### src/rtl/game_pkg.sv
// rtl/game_pkg.sv - tile ids, keycodes, direction and FSM types shared by the knight move logic
package game_pkg;

  localparam logic [7:0] TILE_FLOOR  = 8'd0;
  localparam logic [7:0] TILE_WALL   = 8'd1;
  localparam logic [7:0] TILE_DOOR_Y = 8'd2;
  localparam logic [7:0] TILE_KEY_Y  = 8'd3;
  localparam logic [7:0] TILE_STAIR  = 8'd4;

  localparam logic [12:0] FLOOR_WORD = 13'd0;

  localparam logic [7:0] KC_W = 8'h1A;
  localparam logic [7:0] KC_S = 8'h16;
  localparam logic [7:0] KC_A = 8'h04;
  localparam logic [7:0] KC_D = 8'h07;

  // Encoding matches the drawer's knight direction field
  typedef enum logic [1:0] {UP = 2'd0, DOWN = 2'd1, LEFT = 2'd2, RIGHT = 2'd3} dir_t;

  typedef enum logic [1:0] {IDLE = 2'd0, RD = 2'd1, DECIDE = 2'd2, HOLD = 2'd3} state_t;

  function automatic logic key_valid(input logic [7:0] kc);
    return (kc == KC_W) || (kc == KC_S) || (kc == KC_A) || (kc == KC_D);
  endfunction

  function automatic dir_t key_dir(input logic [7:0] kc);
    case (kc)
      KC_W:    return UP;
      KC_S:    return DOWN;
      KC_A:    return LEFT;
      default: return RIGHT;
    endcase
  endfunction

endpackage

### src/rtl/key_repeat_timer.sv
// rtl/key_repeat_timer.sv - counts frame ticks while a key is held and fires every REPEAT_FRAMES
module key_repeat_timer #(
  parameter int REPEAT_FRAMES = 8
) (
  input  logic clk,
  input  logic reset,
  input  logic clear,
  input  logic enable,
  input  logic tick,
  output logic repeat_fire
);
  localparam int CW = $clog2(REPEAT_FRAMES + 1);

  logic [CW-1:0] count;

  // Fires on the tick that completes the period, so the counter restarts from zero
  assign repeat_fire = enable && tick && (count == CW'(REPEAT_FRAMES - 1));

  always_ff @(posedge clk) begin
    if (reset || clear || repeat_fire) begin
      count <= '0;
    end else if (enable && tick) begin
      count <= count + 1'b1;
    end
  end

endmodule

### src/rtl/knight_move_controller.sv
// rtl/knight_move_controller.sv - keycode to knight move FSM with map lookup and door/key updates
module knight_move_controller
  import game_pkg::*;
#(
  parameter int MAP_DIM       = 11,
  parameter int START_X       = 5,
  parameter int START_Y       = 10,
  parameter int REPEAT_FRAMES = 8,
  parameter int KEY_MAX       = 15
) (
  input  logic        CLK,
  input  logic        RESET_H,
  input  logic        FRAME_TICK,
  input  logic [7:0]  Keycode,
  output logic [3:0]  MapRdX,
  output logic [3:0]  MapRdY,
  input  logic [12:0] MapRdData,
  output logic        MapWrEn,
  output logic [3:0]  MapWrX,
  output logic [3:0]  MapWrY,
  output logic [12:0] MapWrData,
  output logic [3:0]  KnightX,
  output logic [3:0]  KnightY,
  output logic [3:0]  KeyCount,
  output logic        StairPulse
);
  localparam logic signed [4:0] DIM_S = 5'(MAP_DIM);

  state_t            state;
  logic [7:0]        key_q;
  logic signed [4:0] tgt_x;
  logic signed [4:0] tgt_y;
  logic              in_bounds;
  logic              key_ok;
  logic              same_key;
  logic              repeat_fire;
  logic              unused_tile_hi;

  assign key_ok         = key_valid(Keycode);
  assign same_key       = (Keycode == key_q);
  assign unused_tile_hi = ^MapRdData[12:8];

  // Signed so that stepping off the top/left edge shows up as a negative target
  always_comb begin
    tgt_x = $signed({1'b0, KnightX});
    tgt_y = $signed({1'b0, KnightY});
    case (key_dir(Keycode))
      UP:    tgt_y = tgt_y - 5'sd1;
      DOWN:  tgt_y = tgt_y + 5'sd1;
      LEFT:  tgt_x = tgt_x - 5'sd1;
      RIGHT: tgt_x = tgt_x + 5'sd1;
    endcase
  end

  assign in_bounds = (tgt_x >= 5'sd0) && (tgt_x < DIM_S) &&
                     (tgt_y >= 5'sd0) && (tgt_y < DIM_S);

  key_repeat_timer #(
    .REPEAT_FRAMES(REPEAT_FRAMES)
  ) u_repeat (
    .clk        (CLK),
    .reset      (RESET_H),
    .clear      (state != HOLD),
    .enable     ((state == HOLD) && same_key),
    .tick       (FRAME_TICK),
    .repeat_fire(repeat_fire)
  );

  always_ff @(posedge CLK) begin
    if (RESET_H) begin
      state      <= IDLE;
      key_q      <= 8'h00;
      KnightX    <= 4'(START_X);
      KnightY    <= 4'(START_Y);
      KeyCount   <= 4'd0;
      MapRdX     <= 4'd0;
      MapRdY     <= 4'd0;
      MapWrEn    <= 1'b0;
      MapWrX     <= 4'd0;
      MapWrY     <= 4'd0;
      MapWrData  <= 13'd0;
      StairPulse <= 1'b0;
    end else begin
      MapWrEn    <= 1'b0;
      StairPulse <= 1'b0;
      case (state)
        IDLE: begin
          if (key_ok) begin
            key_q <= Keycode;
            if (in_bounds) begin
              MapRdX <= tgt_x[3:0];
              MapRdY <= tgt_y[3:0];
              state  <= RD;
            end else begin
              state <= HOLD;
            end
          end
        end
        RD: state <= DECIDE;
        DECIDE: begin
          // MapRdX/Y still hold the target tile for the whole decision
          case (MapRdData[7:0])
            TILE_FLOOR: begin
              KnightX <= MapRdX;
              KnightY <= MapRdY;
            end
            TILE_DOOR_Y: begin
              if (KeyCount != 4'd0) begin
                MapWrEn   <= 1'b1;
                MapWrX    <= MapRdX;
                MapWrY    <= MapRdY;
                MapWrData <= FLOOR_WORD;
                KeyCount  <= KeyCount - 4'd1;
              end
            end
            TILE_KEY_Y: begin
              MapWrEn   <= 1'b1;
              MapWrX    <= MapRdX;
              MapWrY    <= MapRdY;
              MapWrData <= FLOOR_WORD;
              if (KeyCount != 4'(KEY_MAX)) KeyCount <= KeyCount + 4'd1;
              KnightX   <= MapRdX;
              KnightY   <= MapRdY;
            end
            TILE_STAIR: StairPulse <= 1'b1;
            default: ;
          endcase
          state <= HOLD;
        end
        HOLD: begin
          if ((Keycode == 8'h00) || (key_ok && !same_key) || repeat_fire) state <= IDLE;
        end
        default: state <= IDLE;
      endcase
    end
  end

endmodule

### config.mk
export PLATFORM = asap7
export DESIGN_NAME = knight_move_controller
export DESIGN_NICKNAME = d
export VERILOG_FILES = /design/src/rtl/game_pkg.sv /design/src/rtl/key_repeat_timer.sv /design/src/rtl/knight_move_controller.sv
export SDC_FILE = /design/constraint.sdc
export NUM_CORES = 1
export LEC_CHECK = 0
export ABC_AREA = 1
export BUFFER_PORTS_ARGS = -buffer_cell BUFx2_ASAP7_75t_R
export CELL_PAD_IN_SITES_DETAIL_PLACEMENT = 0
export CELL_PAD_IN_SITES_GLOBAL_PLACEMENT = 2
export CORE_ASPECT_RATIO = 1.2
export CORE_MARGIN = 3
export CORE_UTILIZATION = 25
export CORNER = BC
export CTS_BUF_LIST = BUFx8_ASAP7_75t_R
export CTS_CLUSTER_SIZE = 40
export DETAILED_ROUTE_END_ITERATION = 12
export HOLD_SLACK_MARGIN = 10.0
export PLACE_DENSITY_LB_ADDON = 0.1
export SLEW_MARGIN = 25
export SYNTH_ARGS = -nofsm -noshare
export SYNTH_HDL_FRONTEND = slang
export SYNTH_HIERARCHICAL = 1
export SYNTH_MINIMUM_KEEP_SIZE = 0
export SYNTH_SLANG_ARGS = --single-unit
### constraint.sdc
# times in ps, capacitances in fF
create_clock -name CLK -period 300 [get_ports CLK]
set_clock_uncertainty 15 [all_clocks]
set_input_delay 30 -clock CLK [delete_from_list [all_inputs] [get_ports CLK]]
set_output_delay 30 -clock CLK [all_outputs]
set_load 0.5 [all_outputs]
==> results.toml, run 1 <==
[status]
status = "completed"

[setup_path]
critPathArrivalTime_ps = 292
cp_max_fo = 9
required_ps = 310
start_kind = "input pin"
critPathCaptureType = "register"
critPathKind = "in2reg"

[place]
routabilityCongestion = 0.521
dp_hpwl_um = 887
port_buffers = 48
pre_cts_ws_ps = -25.4

[cells_and_area]
fin_nets = 500
diodes = 0
syn_to_final_growth_pct = 23.6
fin_util_pct = 31.9
post_route_cells_drive_above_1_share_pct = 37.2

[power_and_ir_drop]
powerDensity_nw_per_um2 = 8740
irDropWorstVdd_uv = 2630
p_leak_nw = 37.6
total_power_uw = 489

[global_routing]
gr-total-overflow = 0
grt_max_degree = 19
globalRouteTotalUtil_pct = 3.48
grt_pass1_wl_mm = 1.65
grt_pass1_vias = 3049

[route]
drc = 0
drtIter0Drc = 70
firstDrtPassIters = 2
drtAntennaViolNets = 0
via_per_inst = 5.27
wirelength_mm = 1.05
num_vias = 3043
wire_per_inst_um = 1.82

[yosys]
synthCells = 373
synth-main-ff-cell = "DFFHQNx1"
synth_top_area_share_pct = 28.3
syn_avg_cell_area_um2 = 0.121
synth.top_cells.by_area = "DFFHQNx1 (28%), NAND2x1 (7.1%), NAND3x1 (7.1%)"
synth_top_area_cell = "DFFHQNx1"
synth-async-reset-ratio_pct = 0
ys_seq_area_share_pct = 28.3
yosysUniqueCellTypes = 31
syn-cell-area_um2 = 45.3
synth_seq_cells = 44
yosysWarnings = 33

[timing]
final_hold_viol_count = 0
period_share_pct = 94.1
setup_viol = 0
layout_setup_ws_ps = 17.8
period_minus_slack_ps = 282
clock.fmax_ghz = 3.54
whs_ps = 11.5
slew_viol_final = 0
worst_pin_slew_ps = 68.1
slew-limit-headroom_pct = 78.7
grt_setup_unrepaired = "no"

[clocking]
clk_pin_slew_worst_paths_ps = 14
clock_latency_ps = 38
clk_path_buf_depth = 2
cts_root_buf = "BUFx8"
ctsHtreeMaxLevel = 2
cts.sink_count = 44
cts_tree = "built"
cts_inserted_buffers = 5
cts_setup_buffers = 0

[floorplanning]
core_region_area_um2 = 175
start_util_pct = 25.8
die-area_um2 = 379
io_pins = 67
fp.dieH_um = 20.7
rows = 53
dieWidth_um = 18.3

[worst_hold_path]
min_path_type = "in2reg"

[run]
max_cap_violations = 0
## layer usage
layer | vias to the layer above | routed length, um | share of wire (%) | global-route usage (%)
M1 | 1337 | - | - | -
M2 | 1574 | 428 | 41 | 7.14
M3 | 89 | 498 | 47 | 6.86
M4 | 43 | 73 | 6.9 | 1.63
M5 | 0 | 51 | 4.8 | 1.31
M6 | 0 | 0 | 0 | 0
M7 | - | 0 | 0 | 0
## final cells by class
| class | count | area, um^2 |
|---|---|---|
| timing repair buffer | 100 | 7.99 |
| clock buffer | 5 | 0.875 |
| inverter | 73 | 3.38 |
| sequential | 44 | 12.8 |
| fill | 900 | 119 |
| tap | 106 | 3.09 |
| clock inverter | 3 | 0.175 |
| multi-input combinational | 233 | 27.1 |
| tie | 13 | 0.569 |
## Yosys cell counts, types with 3 or more instances
cell and number:
AND2x2 3, AND2x4 3, AND3x1 14, AO21x1 6
AOI211x1 5, AOI21x1 24, BUFx2 17, BUFx6f 3
DFFHQNx1 44, FAx1 6, INVx1 69, INVx2 3
NAND2x1 37, NAND2x2 7, NAND3x1 20, NOR2x1 28
NOR2x2 6, OA211x2 5, OA21x2 23, OAI21x1 23
XOR2x2 15
## metrics by stage
| step | instance area [um^2] | TNS, ps | cells |
|---|---|---|---|
| after floorplan | 46.0 | -291 | 385 |
| after global placement | 54.6 | -220 | 565 |
| after detailed placement | 54.6 | -221 | 565 |
| after CTS | 56.0 | 0 | 577 |
| after global routing | 56.0 | 0 | 577 |
| final | 56.0 | 0 | 577 |
## critical path: stages
cell,delay (ps)
BUFx2,13
INVx2,7
NOR2x1,13
NAND2x1,13
INVx1,10
NAND2x1,15
NAND2x2,10
FAx1,27
FAx1,44
OAI21x1,14
NAND2x1,16
INVx1,11
OAI21x1,8
OAI21x1,12
NAND2x2,24
OAI21x1,12
AOI21x1,9
## cells in the final DEF (no fill, tap or decap), drive strengths merged
cell type,n
NOR3,1
AOI211,5
NAND2,44
OA211,5
NOR2,34
OAI21,23
TIELO,13
OR4,1
FA,6
BUF,105
AOI21,24
XOR2,15
NAND3,20
OR5,1
DFFHQN,44
AND3,14
AND4,1
OA21,23
AO21,8
AND2,6
INV,76
AND5,2
## power breakdown
group | switching, mW | leakage, nW | total (mW) | internal, mW
clock | 0.0835 | 0.859 | 0.163 | 0.0793
combinational | 0.0615 | 29.6 | 0.0987 | 0.0372
sequential | 0.00229 | 7.09 | 0.228 | 0.226
## flip-flops by register name, indices dropped and copies added, names as in the netlist
name            count
KeyCount            4
KnightX             4
KnightY             4
MapRdX              4
MapRdY              4
MapWrEn             1
MapWrX              4
MapWrY              4
StairPulse          1
key_q               8
state               2
u_repeat/count      4
## worst paths after layout
path	start	to	slack (ps)	cells past startpoint
worst max-delay path	Keycode[2]	MapRdX[3]	18	17
worst min-delay path	RESET_H	MapRdY[1]	11	3
worst max register to register	KnightX[0]	MapRdX[3]	26	11
worst min register to register	KeyCount[1]	KeyCount[1]	21	1
## what timing repair did
item,4_1_cts,5_1_grt
hold buffers,4,0
gates resized for setup,0,0
endpoints found under the hold margin,2,0
setup endpoints to repair,0,2
## logic make-up after synthesis
kind of cell               synth area share, %
DFF                                       28.3
and+or+nand+nor                           29.6
buffers and inverters                     11.8
adders and majority gates                 2.70
other                                   0.0965
xor gates and xnor gates                  5.31
AOI/OAI and AO/OA                         22.1
(Power assumes the default switching activity.)
==> inputs of run 2 (changes only) <==
--- a/config.mk
+++ b/config.mk
@@ -6,12 +6,13 @@
 export NUM_CORES = 1
 export LEC_CHECK = 0
 export ABC_AREA = 1
+export ABC_CLOCK_PERIOD_IN_PS = 259
 export BUFFER_PORTS_ARGS = -buffer_cell BUFx2_ASAP7_75t_R
 export CELL_PAD_IN_SITES_DETAIL_PLACEMENT = 0
 export CELL_PAD_IN_SITES_GLOBAL_PLACEMENT = 2
 export CORE_ASPECT_RATIO = 1.2
 export CORE_MARGIN = 3
-export CORE_UTILIZATION = 25
+export CORE_UTILIZATION = 33
 export CORNER = BC
 export CTS_BUF_LIST = BUFx8_ASAP7_75t_R
 export CTS_CLUSTER_SIZE = 40
==> constraint.sdc (replaced) <==
# times in ps, capacitances in fF
create_clock -name CLK -period 259 [get_ports CLK]
set_clock_uncertainty 15 [all_clocks]
set_input_delay 25.9 -clock CLK [delete_from_list [all_inputs] [get_ports CLK]]
set_output_delay 25.9 -clock CLK [all_outputs]
set_load 0.5 [all_outputs]
==> run 2 against run 1 <==
Against the previous run: the flow now finishes with violations (setup timing); final area is 7.7% higher; flip-flop and latch count stayed put; critical path depth is 2 higher; worst setup slack worse by 26 ps; critical path type unchanged; critical endpoint is now MapRdY[2]; utilization is 14 points higher.
==> results.toml, run 2 (synthesis gave the netlist of run 1 again) <==
[route]
wire_per_inst_um = 1.70
drtIter0Drc = 55
firstDrtPassIters = 4
drtAntennaViolNets = 0
via_per_inst = 5.39
num_vias = 3200
wirelength_mm = 1.01
drc = 0

[power_and_ir_drop]
p_leak_nw = 43.5
powerDensity_nw_per_um2 = 9870
total_power_uw = 595
irDropWorstVdd_uv = 5030

[timing]
period_share_pct = 103
setup_tns_ps = -55.9
final_hold_viol_count = 0
period_minus_slack_ps = 267
clock.fmax_ghz = 3.75
layout_setup_ws_ps = -7.91
whs_ps = 13.7
grt_setup_unrepaired = "yes"
slew_viol_final = 0
setup_viol = 8
slew-limit-headroom_pct = 74.0
worst_pin_slew_ps = 83.2

[floorplanning]
core_region_area_um2 = 132
io_pins = 67
start_util_pct = 34.3
die-area_um2 = 315
dieWidth_um = 16.7
fp.dieH_um = 18.8
rows = 46

[place]
dpl_cell_area_um2 = 55.6
placedCellCount = 563
pre_cts_ws_ps = -62.3
dp_hpwl_um = 852
port_buffers = 48
routabilityCongestion = 0.518

[cells_and_area]
regMostFlops = "key_q"
largest_register_ff_count = 8
final_cell_mix = "INVx1 (63), BUFx3 (63), BUFx2 (51), DFFHQNx1 (44), NAND2x1 (32)"
post_route_cells_drive_above_1_share_pct = 44.2
syn_to_final_growth_pct = 33.0
fin_nets = 531
stdcell_area_um2 = 60.3
diodes = 0
final_cells = 594
fin_util_pct = 45.6

[setup_path]
r2r_setup_slack_ps = -6
crit_start = "Keycode[2]"
crit_end = "MapRdY[2]"
required_ps = 269
start_kind = "input pin"
reg2reg_depth = 13
r2r_start = "KnightX[1]"
critPathCaptureType = "register"
critPathKind = "in2reg"
cp_max_fo = 5
r2r-end = "MapRdY[2]"
critPathArrivalTime_ps = 277

[global_routing]
gr-total-overflow = 0
grt_max_degree = 22
grt_pass1_vias = 3232
globalRouteTotalUtil_pct = 3.95
grt_pass1_wl_mm = 1.61

[worst_hold_path]
min_path_type = "in2reg"

[status]
status = "finished, violations left"
violations = "setup timing"

[clocking]
ctsHtreeMaxLevel = 2
cts_inserted_buffers = 5
clk_path_buf_depth = 2
cts_root_buf = "BUFx8"
cts_tree = "built"
clk_pin_slew_worst_paths_ps = 14
clock_latency_ps = 39
cts.sink_count = 44

[run]
max_cap_violations = 0
-- run 2: where the power goes --
part	internal (mW)	leakage [nW]	total, mW	switching, mW
registers	0.261	7.09	0.264	0.00261
logic	0.0548	35.5	0.132	0.0776
clock network	0.0957	0.973	0.199	0.103
total	0.411	43.5	0.595	0.184
-- run 2: worst min path at each step --
| stage | end | from | depth (start not counted) |
|---|---|---|---|
| after floorplan | StairPulse | MapRdData[1] | 2 |
| after global placement | KeyCount[1] | KeyCount[1] | 1 |
| after detailed placement | KeyCount[1] | KeyCount[1] | 1 |
| after CTS | StairPulse | MapRdData[2] | 4 |
| after global routing | StairPulse | MapRdData[2] | 4 |
| final | StairPulse | MapRdData[2] | 4 |
-- run 2: cell type report --
| type | instances | area [um^2] |
|---|---|---|
| fillers | 755 | 71.9 |
| multi-input cells | 234 | 27.8 |
| flip-flops and latches | 44 | 12.8 |
| repair buffers | 130 | 11.7 |
| inverters | 73 | 3.51 |
| well taps | 92 | 2.68 |
| clock buffers | 5 | 0.875 |
| tie cells | 13 | 0.569 |
| clock inverters | 3 | 0.277 |
-- run 2: timing repair --
action | CTS | global route
hold endpoints to repair | 20 | 0
hold buffers | 11 | 0
setup buffers | 7 | 5
gates resized for setup | 26 | 17
setup endpoints to repair | 9 | 10
cloned | 1 | 0
pin swaps | 32 | 33
-- run 2: metal layers --
layer / track usage [%] / wire, um / vias up / part of all wire [%]
M7: 0 / 0 / - / 0
M6: 0 / 0 / 0 / 0
M5: 1.59 / 53 / 0 / 5.2
M4: 1.75 / 71 / 41 / 7.0
M3: 7.84 / 494 / 79 / 49
M2: 8.01 / 392 / 1681 / 39
M1: - / - / 1399 / -
-- run 2: critical path: stages --
cell and delay [ps]:
BUFx12f 11, INVx5 6, BUFx6f 11, NAND2x2 5, AOI21x1 14, NAND2x2 10, NAND2x2 12, FAx1 22
BUFx3 20, BUFx3 12, INVx1 5, AND3x1 22, OA21x2 18, OAI21x1 7, NAND2x1 12, AOI21x1 15
NAND2x2 22, OAI21x1 10, AOI21x1 9
